`config.mk`:
```
export PLATFORM = asap7
export DESIGN_NAME = parking_lane_ctrl_flat
export DESIGN_NICKNAME = d
export VERILOG_FILES = /design/src/rtl/parking_lane_if.sv /design/src/rtl/parking_lane_ctrl.sv /design/src/flat_wrapper.sv
export SDC_FILE = /design/constraint.sdc
export NUM_CORES = 1
export LEC_CHECK = 0
export BUFFER_PORTS_ARGS = -buffer_cell BUFx2_ASAP7_75t_R
export CAP_MARGIN = 20
export CELL_PAD_IN_SITES_DETAIL_PLACEMENT = 1
export CELL_PAD_IN_SITES_GLOBAL_PLACEMENT = 2
export CORE_UTILIZATION = 42
export CORNER = BC
export DETAILED_ROUTE_END_ITERATION = 8
export GPL_TIMING_DRIVEN = 0
export PLACE_DENSITY = 0.9
export SYNTH_ARGS = -nofsm -noshare
export SYNTH_HDL_FRONTEND = slang
export SYNTH_SLANG_ARGS = --single-unit
```
`constraint.sdc`:
```
# times in ps, capacitances in fF
create_clock -name clk -period 500 [get_ports clk]
set_input_delay 25 -clock clk [delete_from_list [all_inputs] [get_ports clk]]
set_output_delay 25 -clock clk [all_outputs]
set_load 1 [all_outputs]
```
`src/rtl/parking_lane_if.sv`:
```
// Lane-controller bus: requests and pass pulse in, gate command and lot status out.
interface parking_lane_if #(
  parameter int unsigned CNT_W = 5
);
  logic             entry_req;
  logic             exit_req;
  logic             pass;
  logic             gate_open;
  logic             dir_in;
  logic [CNT_W-1:0] count;
  logic             full;
  logic             empty;
  logic             timeout_err;
  logic             spurious_err;

  modport master (
    output entry_req, exit_req, pass,
    input  gate_open, dir_in, count, full, empty, timeout_err, spurious_err
  );

  modport slave (
    input  entry_req, exit_req, pass,
    output gate_open, dir_in, count, full, empty, timeout_err, spurious_err
  );
endinterface

```
`src/rtl/parking_lane_ctrl.sv`:
```
// Shared bidirectional lane controller: arbitrates entry/exit, drives the barrier,
// tracks lot occupancy and flags timeout / spurious-pass events.
module parking_lane_ctrl #(
  parameter int unsigned CAPACITY = 16,
  parameter int unsigned CNT_W    = 5,
  parameter int unsigned TIMEOUT  = 200,
  parameter int unsigned HOLDOFF  = 8,
  parameter int unsigned TMR_W    = 8
) (
  input logic          clk,
  input logic          reset_n,
  parking_lane_if.slave bus
);

  localparam logic [TMR_W-1:0] TMO_LAST  = TMR_W'(TIMEOUT - 1);
  localparam logic [TMR_W-1:0] HOLD_LAST = TMR_W'(HOLDOFF - 1);
  localparam logic [CNT_W-1:0] CNT_MAX   = CNT_W'(CAPACITY);

  typedef enum logic [1:0] {
    IDLE     = 2'd0,
    OPEN_IN  = 2'd1,
    OPEN_OUT = 2'd2,
    HOLD     = 2'd3
  } state_e;

  state_e           state_q, state_d;
  logic [TMR_W-1:0] timer_q, timer_d;
  logic [CNT_W-1:0] count_q, count_d;
  logic             last_in_q, last_in_d;
  logic             gate_open_q, gate_open_d;
  logic             dir_in_q, dir_in_d;
  logic             full_q, full_d;
  logic             empty_q, empty_d;
  logic             timeout_q, timeout_d;
  logic             spurious_q, spurious_d;

  logic entry_ok_c;
  logic exit_ok_c;

  assign entry_ok_c = bus.entry_req & ~full_q;
  assign exit_ok_c  = bus.exit_req & ~empty_q;

  always_ff @(posedge clk or negedge reset_n) begin
    if (!reset_n) begin
      state_q     <= IDLE;
      timer_q     <= '0;
      count_q     <= '0;
      last_in_q   <= 1'b0;
      gate_open_q <= 1'b0;
      dir_in_q    <= 1'b0;
      full_q      <= 1'b0;
      empty_q     <= 1'b1;
      timeout_q   <= 1'b0;
      spurious_q  <= 1'b0;
    end else begin
      state_q     <= state_d;
      timer_q     <= timer_d;
      count_q     <= count_d;
      last_in_q   <= last_in_d;
      gate_open_q <= gate_open_d;
      dir_in_q    <= dir_in_d;
      full_q      <= full_d;
      empty_q     <= empty_d;
      timeout_q   <= timeout_d;
      spurious_q  <= spurious_d;
    end
  end

  // Next-state, timer and occupancy update; status flags follow the next count.
  always_comb begin
    state_d    = state_q;
    timer_d    = timer_q;
    count_d    = count_q;
    last_in_d  = last_in_q;
    timeout_d  = 1'b0;
    spurious_d = 1'b0;

    unique case (state_q)
      IDLE: begin
        spurious_d = bus.pass;
        // Tie goes to the direction not served last.
        if (entry_ok_c && (!exit_ok_c || !last_in_q)) begin
          state_d   = OPEN_IN;
          timer_d   = '0;
          last_in_d = 1'b1;
        end else if (exit_ok_c) begin
          state_d   = OPEN_OUT;
          timer_d   = '0;
          last_in_d = 1'b0;
        end
      end
      OPEN_IN, OPEN_OUT: begin
        if (bus.pass) begin
          count_d = (state_q == OPEN_IN) ? count_q + CNT_W'(1) : count_q - CNT_W'(1);
          state_d = HOLD;
          timer_d = '0;
        end else if (timer_q == TMO_LAST) begin
          timeout_d = 1'b1;
          state_d   = HOLD;
          timer_d   = '0;
        end else begin
          timer_d = timer_q + TMR_W'(1);
        end
      end
      HOLD: begin
        spurious_d = bus.pass;
        if (timer_q == HOLD_LAST) begin
          state_d = IDLE;
          timer_d = '0;
        end else begin
          timer_d = timer_q + TMR_W'(1);
        end
      end
      default: begin
        state_d = IDLE;
        timer_d = '0;
      end
    endcase

    gate_open_d = (state_d == OPEN_IN) || (state_d == OPEN_OUT);
    dir_in_d    = (state_d == OPEN_IN);
    full_d      = (count_d == CNT_MAX);
    empty_d     = (count_d == '0);
  end

  assign bus.gate_open    = gate_open_q;
  assign bus.dir_in       = dir_in_q;
  assign bus.count        = count_q;
  assign bus.full         = full_q;
  assign bus.empty        = empty_q;
  assign bus.timeout_err  = timeout_q;
  assign bus.spurious_err = spurious_q;

endmodule

```
`src/flat_wrapper.sv`:
```
// flat-port wrapper written by rule: the top's interface ports become plain ports
module parking_lane_ctrl_flat 
#(
  parameter int unsigned CAPACITY = 16,
  parameter int unsigned CNT_W    = 5,
  parameter int unsigned TIMEOUT  = 200,
  parameter int unsigned HOLDOFF  = 8,
  parameter int unsigned TMR_W    = 8
)
  (clk, reset_n, bus_entry_req, bus_exit_req, bus_pass, bus_gate_open, bus_dir_in, bus_count, bus_full, bus_empty, bus_timeout_err, bus_spurious_err);
  parking_lane_if #(.CNT_W(CNT_W)) bus_i ();
  input logic clk;
  input logic reset_n;
  input wire logic [$bits(bus_i.entry_req)-1:0] bus_entry_req;
  input wire logic [$bits(bus_i.exit_req)-1:0] bus_exit_req;
  input wire logic [$bits(bus_i.pass)-1:0] bus_pass;
  output wire logic [$bits(bus_i.gate_open)-1:0] bus_gate_open;
  output wire logic [$bits(bus_i.dir_in)-1:0] bus_dir_in;
  output wire logic [$bits(bus_i.count)-1:0] bus_count;
  output wire logic [$bits(bus_i.full)-1:0] bus_full;
  output wire logic [$bits(bus_i.empty)-1:0] bus_empty;
  output wire logic [$bits(bus_i.timeout_err)-1:0] bus_timeout_err;
  output wire logic [$bits(bus_i.spurious_err)-1:0] bus_spurious_err;
  assign bus_i.entry_req = bus_entry_req;
  assign bus_i.exit_req = bus_exit_req;
  assign bus_i.pass = bus_pass;
  assign bus_gate_open = bus_i.gate_open;
  assign bus_dir_in = bus_i.dir_in;
  assign bus_count = bus_i.count;
  assign bus_full = bus_i.full;
  assign bus_empty = bus_i.empty;
  assign bus_timeout_err = bus_i.timeout_err;
  assign bus_spurious_err = bus_i.spurious_err;
  parking_lane_ctrl #(.CAPACITY(CAPACITY), .CNT_W(CNT_W), .TIMEOUT(TIMEOUT), .HOLDOFF(HOLDOFF), .TMR_W(TMR_W)) u_core (.clk(clk), .reset_n(reset_n), .bus(bus_i));
endmodule
```
# After elaboration in Yosys (flattened, before gate mapping)
# Index checks and enable logic that the tools add are counted.
dict set report totals {
  reg_bits 22
}
dict set report op_classes {
  add_sub_neg 3
  eq_ne 9
  muxes 21
  bitwise 4
  reduce_logical 11
}
# operator n
set ops {}
lappend ops {{8-bit two-way mux} 5}
lappend ops {{8-bit one-hot mux with 3 select lines} 1}
lappend ops {{5-bit two-way mux} 3}
lappend ops {{2-bit two-way mux} 5}
lappend ops {{8-bit by 1-bit adder with 8-bit output (second input constant)} 1}
lappend ops {{8-bit by 3-bit equality test with 1-bit output (second input constant)} 1}
lappend ops {{8-bit equality test (second input constant)} 1}
lappend ops {{2-bit equality test (second input constant)} 3}
lappend ops {{1-bit two-way mux} 6}
lappend ops {{2-bit one-hot mux with 3 select lines} 1}
lappend ops {{5-bit by 1-bit adder with 5-bit output (second input constant)} 1}
lappend ops {{5-bit equality test (second input constant)} 1}
lappend ops {{5-bit logical NOT} 1}
lappend ops {{5-bit by 1-bit subtractor with 5-bit output (second input constant)} 1}
lappend ops {{2-bit by 1-bit equality test with 1-bit output (second input constant)} 2}
lappend ops {{2-bit OR reduction} 2}
lappend ops {{3-bit by 1-bit inequality test with 1-bit output (second input constant)} 1}
lappend ops {{1-bit AND} 2}
lappend ops {{1-bit logical NOT} 2}
lappend ops {{2-bit logical NOT} 1}
lappend ops {{1-bit logical OR} 2}
lappend ops {{1-bit NOT} 2}
lappend ops {{2-bit AND reduction} 1}
lappend ops {{2-bit nonzero test} 1}
lappend ops {{1-bit logical AND} 1}

# Longest topological paths before layout
# Gate-level depths: netlist (run 1).
dict set report logic_depth {
  ltp_word 9
  depth_mapped 10
}

# Worst setup path after synthesis (run 1)
# No wires, ideal clock.
dict set report synth_path {
  path_type {register -> register}
  startpoint {register u_core.state_q[1]}
  endpoint {register u_core.full_q, in the netlist u_core.bus.full}
  arrival_ps 222.3
  t_required_ps 485.1
  path_slack_ps 262.8
  path_stages_with_launch 10
  path_buffers 1
  period_less_slack_ps 237.2
  cell_sequence {DFFASRHQNx1 > BUFx2 > NAND2x1 > FAx1 > INVx1 > AND5x1 > OA21x2 > XNOR2x2 > INVx1 > AND4x1}
}
dict set report synth_via {
  elab_chain_cells 5
}
# item line
set synth_lines {}
lappend synth_lines {{from (decl)} parking_lane_ctrl.sv:26} ;# state_e state_q, state_d;
lappend synth_lines {{from (signal assigned)} parking_lane_ctrl.sv:56} ;# state_q <= state_d;
lappend synth_lines {{2-bit by 1-bit equality test with 1-bit output} {parking_lane_ctrl.sv:78, parking_lane_ctrl.sv:94}}
lappend synth_lines {{5-bit two-way mux} parking_lane_ctrl.sv:94} ;# count_d = (state_q == OPEN_IN) ? count_q + CNT_W'(1) : count_q - CNT_W'(1);
lappend synth_lines {{5-bit two-way mux} parking_lane_ctrl.sv:93} ;# if (bus.pass) begin
lappend synth_lines {{5-bit two-way mux *} parking_lane_ctrl.sv:78} ;# unique case (state_q)
lappend synth_lines {{via u_core.count_d[4]} parking_lane_ctrl.sv:28} ;# logic [CNT_W-1:0] count_q, count_d;
lappend synth_lines {{5-bit equality test *} parking_lane_ctrl.sv:122} ;# full_d = (count_d == CNT_MAX);
lappend synth_lines {{via u_core.full_d} parking_lane_ctrl.sv:32} ;# logic full_q, full_d;
lappend synth_lines {{to (signal assigned)} parking_lane_ctrl.sv:62} ;# full_q <= full_d;
lappend synth_lines {{to (decl)} parking_lane_ctrl.sv:32}
# Mark *: on every way through the listed nets, which the timed path passes. The rest lies on a longest branch.
# A chain may end at the register's enable or synchronous reset.

# Worst setup path after layout (run 1)
# Ends and elaborated chain as after synthesis.

==> run_results.csv, run 1 <==
group,metric,value,unit
clock_network,clk_pin_slew,27,ps
global_routing,grt-ovfl-total,0,
route,wl_m4,23,um
setup_path,critPathKind,"flop to flop",
placement,gp_congestion,0.5046,
clock_network,cts.sinks,22,
logic_synthesis,synth.distinct_cells,29,
floorplan,row_count,23,
timing,slew_headroom,77.34,%
setup_path,start_kind,"flop",
placement,pre_cts_ws,247.0,ps
timing,holdWs,7.575,ps
logic_synthesis,yosysWarnings,1,
setup_path,critical_path_required,523,ps
timing,fin_crit,258.2,ps
clock_network,cts_buffer_depth,2,
route,vias,1279,
timing,fin_setup_tns,0,ps
placement,place_inst,210,
route,dr_wl_m3,174,um
logic_synthesis,syn_avg_cell_area,0.1395,um2
route,ant_nets,0,
timing,layout_setup_ws,241.8,ps
logic_synthesis,ys_seq_area_share,46.35,%
route,drt_pass1_iterations,4,
placement,numPortBuffers,14,
route,drt_iter0_markers,43,
worst_hold_path,hp-class,"input port to asynchronous set/reset pin",
timing,fmax,3874,MHz
timing,rsz0062_at_grt,"false",
placement,place_hpwl,265.5,um
logic_synthesis,synthArstFlopShare,100.0,%
floorplan,core_area,40.24,um2
clock_network,postCtsSetupBuffers,0,
floorplan,dieArea,73.02,um2
global_routing,grt_pass1_wl,554,um
run_status,status,"completed",
cells_and_area,finalNetCount,176,
global_routing,grt_max_degree,23,
global_routing,grt_pass1_vias,1272,
setup_path,cp.arrival,281,ps
pwr,p_per_area,15010,nW/um2
timing,fin_crit_sh,51.63,%
pwr,ir_worst_vdd,0.002988,V
logic_synthesis,synthXorXnorAreaFrac,6.240,%
cells_and_area,drive_gt1_share,30.77,%
clock_network,clock_latency,36,ps
cells_and_area,final_cell_mix,"22 x INVx1, 22 x DFFASRHQNx1, 22 x TIEHIx1",
logic_synthesis,syn_inst,129,
setup_path,critPathCaptureType,"flop",
cells_and_area,final_core_utilization,54.02,%
logic_synthesis,synth_compound_area_share,10.86,%
clock_network,cts_tree,"done",
timing,final_max_slew_viol_count,0,
setup_path,cp_max_fo,10,
cells_and_area,finalNonFillerCells,215,
clock_network,cts_made_buffers,3,
timing,tightest_slew,72.51,ps
route,finalWirelength,337,um
logic_synthesis,synthSimpleGateAreaFrac,27.39,%
route,wl_per_cell,1.567,um
timing,hold_violations,0,
placement,placed_area,21.27,um2
clock_network,root_buffer,"BUFx2",
floorplan,initial_core_util,44.71,%
logic_synthesis,synth_ff_type,"DFFASRHQNx1",
logic_synthesis,ys_ff_latch,22,
pwr,leakagePower,10.30,nW
route,drc_errors,0,
cells_and_area,fillers,303,
logic_synthesis,synthAdderAreaFrac,1.864,%
cells_and_area,final_area,21.74,um2
route,viasPerCell,5.949,
floorplan,die_h,8.545,um
global_routing,grtUsageTotal,6.167,%
logic_synthesis,synth_area,17.99,um2
clock_network,cts.htree.levels,1,
logic_synthesis,synth_top_area_share,46.35,%
pwr,power,0.3264,mW
timing,setup_violations,0,
route,m2Wirelength,127,um
cells_and_area,antenna_cells,0,
floorplan,dieWidth,8.545,um
logic_synthesis,synth_comb_area_leader,"simple AND/OR/NAND/NOR gates",
logic_synthesis,synth_area_leaders,"DFFASRHQNx1 46%, AND3x1 5.8%, NAND2x1 5.8%",
cells_and_area,syn_to_final_growth,20.82,%
logic_synthesis,yosysTopAreaCell,"DFFASRHQNx1",
timing,clock-skew-final,3.427,ps
floorplan,top_level_ports,16,
job,cap_viol_max_count,0,
-- worst paths after layout --
path	end	from	cells after the start	slack (ps)
max	u_core.bus.full	u_core.state_q[1]	9	242
min	u_core.bus.count[1]	reset_n	2	8
max reg2reg	u_core.bus.full	u_core.state_q[1]	9	242
min reg2reg	u_core.last_in_q	u_core.last_in_q	2	55
max in group asynchronous	u_core.bus.empty	reset_n	2	457
min in group clk	u_core.bus.spurious_err	bus_pass	2	11
-- final cells by class --
cell class,count,area [um2],area share [%]
sequential,22,8.340,38.36
multi-input combinational,80,8.340,38.36
tap,46,1.341,6.170
timing repair buffer,15,1.094,5.030
inverter,23,1.035,4.762
tie,22,0.9623,4.427
clock buffer,4,0.3937,1.811
buffer,3,0.2333,1.073
-- metal layers --
layer  vias to the layer above  GRT usage (%)  share of wire (%)
M1                         485              -                  -
M2                         730          13.19                 38
M3                          51          13.09                 52
M4                          13          1.714                6.8
M5                           0          2.108                3.6
M6                           0              0                  0
M7                           -              0                  0
-- power by group --
group          leakage [nW]  internal, mW  total, mW  switching (mW)
combinational          7.60        0.0897      0.179          0.0890
sequential             2.42        0.0892      0.110          0.0206
clock                 0.283        0.0172     0.0378          0.0206
-- logic make-up (layout without fill, tap and decap cells) --
| group | Yosys count | count (layout) |
|---|---|---|
| adders and majority gates | 2 | 2 |
| AOI/OAI and AO/OA | 18 | 18 |
| other | 1 | 22 |
| xor gates and xnor gates | 7 | 7 |
| buffers and inverters | 26 | 45 |
| and+or+nand+nor | 53 | 53 |
| DFF | 22 | 22 |
-- registers in the layout (all words and copies together), names as in the netlist --
signal and cells:
u_core.timer_q 8, u_core.bus.count 5, u_core.state_q 2, u_core.bus.dir_in 1
u_core.bus.empty 1, u_core.bus.full 1, u_core.bus.gate_open 1, u_core.bus.spurious_err 1
u_core.bus.timeout_err 1, u_core.last_in_q 1
-- cell usage after synthesis (all sizes together), types with 3 or more instances --
cell type   n
AND2        8
AND3       12
AO21        6
BUF         3
DFFASRHQN  22
INV        23
NAND2      12
OA21        4
OA211       3
OR2         3
OR3         5
OR4         5
XNOR2       5
-- what timing repair did --
item,CTS,global route
gates resized for setup,0,0
hold buffers,1,0
hold endpoints to repair,21,0
setup endpoints to repair,0,0
-- worst max-delay path: stages (launching register included) --
cell         delay, ps
DFFASRHQNx1         57
BUFx2               32
NAND2x1             16
FAx1                21
INVx1               13
AND5x1              30
OA21x2              18
XNOR2x2             26
INVx1                9
AND4x1              23
Note: power is estimated with default switching activity, not from simulation.
==> run 2: changes to the inputs <==
--- a/config.mk
+++ b/config.mk
@@ -9,11 +9,11 @@
 export CAP_MARGIN = 20
 export CELL_PAD_IN_SITES_DETAIL_PLACEMENT = 1
 export CELL_PAD_IN_SITES_GLOBAL_PLACEMENT = 2
-export CORE_UTILIZATION = 42
+export CORE_UTILIZATION = 39
 export CORNER = BC
 export DETAILED_ROUTE_END_ITERATION = 8
 export GPL_TIMING_DRIVEN = 0
-export PLACE_DENSITY = 0.9
+export PLACE_DENSITY = 0.85
 export SYNTH_ARGS = -nofsm -noshare
 export SYNTH_HDL_FRONTEND = slang
 export SYNTH_SLANG_ARGS = --single-unit
==> constraint.sdc (replaced) <==
# times in ps, capacitances in fF
create_clock -name clk -period 265 [get_ports clk]
set_input_delay 13.25 -clock clk [delete_from_list [all_inputs] [get_ports clk]]
set_output_delay 13.25 -clock clk [all_outputs]
set_load 1 [all_outputs]
==> run 2 against run 1 <==
  * First-iteration DRC count rose by 12%
  * Sequential share of layout area fell by 0.71 points
  * Maximum frequency rose by 0.71%
  * Count of clock-buffer cells in the layout fell by 1
  * Hold slack improved by 2.3 ps
  * Total power rose by 87%
  * Final area rose by 1.9%
  * Via count fell by 1.2%
  * Flip-flop and latch count did not move
  * Clock skew fell by 0.061 ps
  * Sequential power rose by 87%
  * Clock power rose by 57%
  * Largest cell class unchanged
==> run_results.csv, run 2 (synthesis results as in run 1) <==
group,metric,value,unit
setup_path,path_cells,"BUFx2 > NAND2x1 > FAx1 > INVx1 > AND5x1 > OA21x2 > XNOR2x2 > INVx1 > AND4x1",
floorplan,top_level_ports,16,
placement,numPortBuffers,14,
cells_and_area,largest_reg_flops,8,
floorplan,dieWidth,8.792,um
route,finalWirelength,350,um
setup_path,path_buf_inv,3,
floorplan,core_area,43.74,um2
floorplan,dieArea,77.30,um2
setup_path,cp_top_family,"simple AND/OR/NAND/NOR gates",
route,drt_iter0_markers,48,
clock_network,cts_made_buffers,3,
timing,holdWs,9.839,ps
cells_and_area,top_register,"u_core.timer_q",
pwr,p_per_area,27600,nW/um2
route,viasPerCell,5.668,
floorplan,die_h,8.792,um
setup_path,critPathCaptureType,"flop",
route,vias,1264,
setup_path,cp_max_fo,10,
clock_network,cts_buffer_depth,2,
placement,place_hpwl,266.8,um
cells_and_area,antenna_cells,0,
timing,slew_headroom,77.71,%
clock_network,cts_resized,0,
cells_and_area,syn_to_final_growth,23.09,%
timing,rsz0062_at_grt,"false",
setup_path,critical_path.max_stage_delay,56,ps
setup_path,start_kind,"flop",
timing,tightest_slew,71.32,ps
cells_and_area,finalNetCount,182,
setup_path,cp_slowest_cell,"DFFASRHQNx1",
timing,final_max_slew_viol_count,0,
global_routing,grt-ovfl-total,0,
route,drt_pass1_iterations,2,
cells_and_area,final_common_cell,"BUFx2",
cells_and_area,final_area,22.15,um2
cells_and_area,final_cell_mix,"25 x BUFx2, 22 x INVx1, 22 x DFFASRHQNx1, 22 x TIEHIx1",
global_routing,grt_max_degree,22,
clock_network,cts.htree.levels,1,
setup_path,crit_path_frequent_cell,"INVx1",
clock_network,cts.sinks,22,
pwr,ir_worst_vdd,0.004530,V
setup_path,cp.arrival,280,ps
route,wl_per_cell,1.570,um
timing,setup_violations,0,
timing,clock-skew-final,3.366,ps
timing,fmax,3901,MHz
cells_and_area,final_core_utilization,50.63,%
route,drc_errors,0,
worst_hold_path,hp-class,"input port to flop",
timing,fin_crit,256.3,ps
placement,gp_congestion,0.4920,
timing,fin_setup_tns,0,ps
cells_and_area,drive_gt1_share,33.14,%
pwr,leakagePower,10.48,nW
cells_and_area,fillers,320,
run_status,status,"completed",
global_routing,grt_pass1_wl,581,um
global_routing,grt_pass1_vias,1248,
timing,hold_violations,0,
clock_network,cts_tree,"done",
route,ant_nets,0,
timing,fin_crit_sh,96.73,%
placement,placed_area,21.33,um2
global_routing,grtUsageTotal,5.951,%
floorplan,initial_core_util,41.13,%
setup_path,critPathKind,"flop to flop",
clock_network,root_buffer,"BUFx2",
setup_path,critical_path_required,289,ps
clock_network,clk_pin_slew,29,ps
clock_network,clock_latency,36,ps
floorplan,row_count,24,
job,cap_viol_max_count,0,
[run 2: changes by cell type in the layout (fill, tap and decap cells not counted)]
cell,before,now
BUFx2,20,25
BUFx3,1,2
BUFx8,1,0
INVx3,1,2
[run 2: power breakdown]
group	leakage (nW)	switching, mW	internal, mW
logic	7.88	0.172	0.174
clock network	0.179	0.0415	0.0177
registers	2.42	0.0379	0.168
[run 2: metal layers]
layer  up-vias  wire length (um)  GRT usage [%]
M5           0                11          2.020
M2         708               129          12.03
M6           0                 0              0
M4          14                22          1.555
M1         497                 -              -
M7           -                 0              0
M3          45               185          13.11
[run 2: repair_timing]
action | in CTS | in global routing
hold buffers | 6 | 0
setup buffers | 0 | 1
endpoints found under the setup margin | 0 | 1
hold endpoints to repair | 23 | 0
[run 2: cell type report]
class,instances,area (um2),area share (%)
tie,22,0.9623,4.345
tap,48,1.400,6.320
clock inverter,1,0.07290,0.3292
buffer,3,0.2333,1.053
timing repair buffer,21,1.545,6.978
clock buffer,3,0.2187,0.9875
multi-input combinational,80,8.340,37.66
inverter,23,1.035,4.674
sequential,22,8.340,37.66
[run 2: stage by stage]
| step | setup WS [ps] | std cells | total power, mW |
|---|---|---|---|
| finish | 8.656 | 223 | 0.6114 |
| floorplan | 27.80 | 150 | 0.4869 |
| detailed placement | 10.92 | 212 | 0.5508 |
| CTS | 6.897 | 222 | 0.6112 |
| global placement | 16.41 | 212 | 0.5440 |
| global route | 0.2784 | 223 | 0.6359 |
[run 2: worst min-delay path, stage by stage]
cell,delay (ps)
BUFx2,13
AND3x1,14
AO221x1,20
[run 2: final timing paths]
path | from | slack [ps] | cells past startpoint | endpoint
min | bus_exit_req | 10 | 3 | u_core.state_q[1]
max reg2reg | u_core.state_q[1] | 9 | 9 | u_core.bus.full
max in group asynchronous | reset_n | 216 | 5 | u_core.timer_q[3]
min in group asynchronous | reset_n | 11 | 5 | u_core.bus.empty
max | u_core.state_q[1] | 9 | 9 | u_core.bus.full
min reg2reg | u_core.last_in_q | 53 | 2 | u_core.last_in_q
==> run 3: changes to the inputs <==
--- a/config.mk
+++ b/config.mk
@@ -14,6 +14,7 @@
 export DETAILED_ROUTE_END_ITERATION = 8
 export GPL_TIMING_DRIVEN = 0
 export PLACE_DENSITY = 0.85
+export REMOVE_ABC_BUFFERS = 1
 export SYNTH_ARGS = -nofsm -noshare
 export SYNTH_HDL_FRONTEND = slang
 export SYNTH_SLANG_ARGS = --single-unit
==> run 3 against run 2 <==
  * Global-route usage shrank 0.074 points
  * Flip-flop and latch count is the same
  * Wire length shrank 0.86%
  * Die area is the same
  * Setup slack gained 7.5 ps
  * Critical endpoint unchanged
==> run_results.csv, run 3 (synthesis results as in run 1) <==
group,metric,value,unit
worst_hold_path,hold_end,"u_core.state_q[1]",
run_status,status,"completed",
floorplan,dieArea,77.30,um2
global_routing,grt_pass1_vias,1271,
route,drt_iter0_markers,35,
global_routing,grt_max_degree,22,
pwr,pwr-share-seq,32.6,%
floorplan,core_area,43.74,um2
route,drt_pass1_iterations,2,
setup_path,regToRegStartpoint,"u_core.state_q[0]",
cells_and_area,antenna_cells,0,
clock_network,clk_pin_slew,28,ps
route,vias,1284,
timing,fin_crit_sh,93.92,%
clock_network,root_buffer,"BUFx2",
cells_and_area,largest_reg_flops,8,
pwr,switchingPower,0.2534,mW
pwr,p_comb_share,56.3,%
route,dr_wl_m3,174,um
timing,fmax,4018,MHz
route,m2Wirelength,142,um
route,finalWirelength,347,um
clock_network,cts_tree,"done",
route,viasPerCell,5.681,
clock_network,cts.htree.levels,1,
job,cap_viol_max_count,0,
clock_network,cts_made_buffers,3,
placement,gp_congestion,0.4923,
pwr,leakagePower,10.86,nW
cells_and_area,syn_to_final_growth,25.52,%
route,wl_m4,22,um
cells_and_area,drive_gt1_share,34.27,%
route,ant_nets,0,
pwr,clockPowerShare,11.1,%
pwr,intPower,0.3888,mW
worst_hold_path,whs_path_depth,3,
pwr,p_per_area,28440,nW/um2
setup_path,start_kind,"flop",
worst_hold_path,min-delay-start,"bus_exit_req",
clock_network,cts_buffer_depth,2,
placement,place_hpwl,258.9,um
timing,clock-skew-final,2.682,ps
route,wl_per_cell,1.535,um
cells_and_area,final_cell_mix,"24 x BUFx2, 22 x INVx1, 22 x DFFASRHQNx1, 22 x TIEHIx1",
pwr,ir_worst_vdd,0.004693,V
pwr,power,0.6422,mW
timing,final_max_slew_viol_count,0,
setup_path,r2r_slack,16,ps
floorplan,row_count,24,
cells_and_area,top_register,"u_core.timer_q",
floorplan,dieWidth,8.792,um
clock_network,clock_latency,35,ps
setup_path,cp.arrival,271,ps
floorplan,die_h,8.792,um
global_routing,grt_pass1_wl,588,um
worst_hold_path,hp-class,"input port to flop",
timing,hold_violations,0,
timing,fin_setup_tns,0,ps
setup_path,cp_max_fo,8,
setup_path,critPathCaptureType,"flop",
placement,numPortBuffers,15,
cells_and_area,final_common_cell,"BUFx2",
floorplan,top_level_ports,16,
setup_path,critical_path_required,288,ps
global_routing,grt-ovfl-total,0,
setup_path,rr_worst_depth,9,
timing,slew_headroom,78.36,%
pwr,p_sw_share,39.45,%
timing,fin_crit,248.9,ps
cells_and_area,finalNetCount,185,
route,drc_errors,0,
floorplan,initial_core_util,41.13,%
timing,tightest_slew,69.25,ps
global_routing,grtUsageTotal,5.877,%
clock_network,cts.sinks,22,
timing,rsz0062_at_grt,"false",
timing,setup_violations,0,
setup_path,critPathKind,"flop to flop",
setup_path,regToRegEndpoint,"u_core.bus.full",
## run 3: cell types whose count changed in the layout (fill, tap and decap cells not counted), sizes merged
cell	previous run	this run
INV	24	23
BUF	27	31
## run 3: how the worst max path moves through the flow
stage	start	end	slack, ps	cells past startpoint
2_1_floorplan	u_core.state_q[0]	u_core.bus.full	24	9
3_3_place_gp	u_core.state_q[0]	u_core.bus.full	10	9
3_5_place_dp	u_core.state_q[0]	u_core.bus.full	6	9
4_1_cts	u_core.state_q[0]	u_core.bus.full	0.6	9
5_1_grt	u_core.state_q[0]	u_core.bus.full	10	9
6_report	u_core.state_q[0]	u_core.bus.full	16	9
## run 3: worst max-delay path, stage by stage, from the launching register on
cell and delay [ps]:
DFFASRHQNx1 62, INVx3 17, NAND2x1 16, FAx1 21
INVx1 14, AND5x1 30, OA21x2 18, XNOR2x2 25
INVx1 9, AND4x1 23
## run 3: cell type report
class / count / area [um2]
Fill cell: 313 / 21.16
Sequential cell: 22 / 8.340
Multi-Input combinational cell: 80 / 8.340
Timing Repair Buffer: 27 / 2.114
Tap cell: 48 / 1.400
Inverter: 23 / 1.035
Tie cell: 22 / 0.9623
Clock buffer: 4 / 0.3937
## run 3: repair_timing
action	CTS	global route
setup buffers	0	6
hold buffers	6	0
resized for setup	0	0
endpoints found under the setup margin	0	1
hold endpoints to repair	23	0
## run 3: stage by stage
step	util (%)	hold WS, ps	worst slack [ps]	instance area (um2)	cells
after floorplan	-	-12.54	23.93	18.68	147
after global placement	48.40	25.57	9.657	21.17	210
after detailed placement	48.40	25.79	5.988	21.17	210
after CTS	50.30	8.476	0.5994	22.00	220
after global routing	51.63	8.426	10.00	22.58	226
final	51.63	9.351	16.12	22.58	226
## run 3: power by group through the flow
stage | logic, mW | registers [mW] | clock network [mW]
final | 0.362 | 0.209 | 0.0714
after floorplan | 0.259 | 0.220 | 0
after CTS | 0.318 | 0.226 | 0.0732
after global placement | 0.309 | 0.228 | 0
after global routing | 0.377 | 0.212 | 0.0760
after detailed placement | 0.315 | 0.229 | 0
## run 3: layer usage
layer	global-route usage [%]	vias up	share of wire [%]
M5	1.908	0	2.3
M7	0	-	0
M1	-	503	-
M4	1.394	10	6.3
M2	13.41	720	41
M6	0	0	0
M3	11.83	51	50
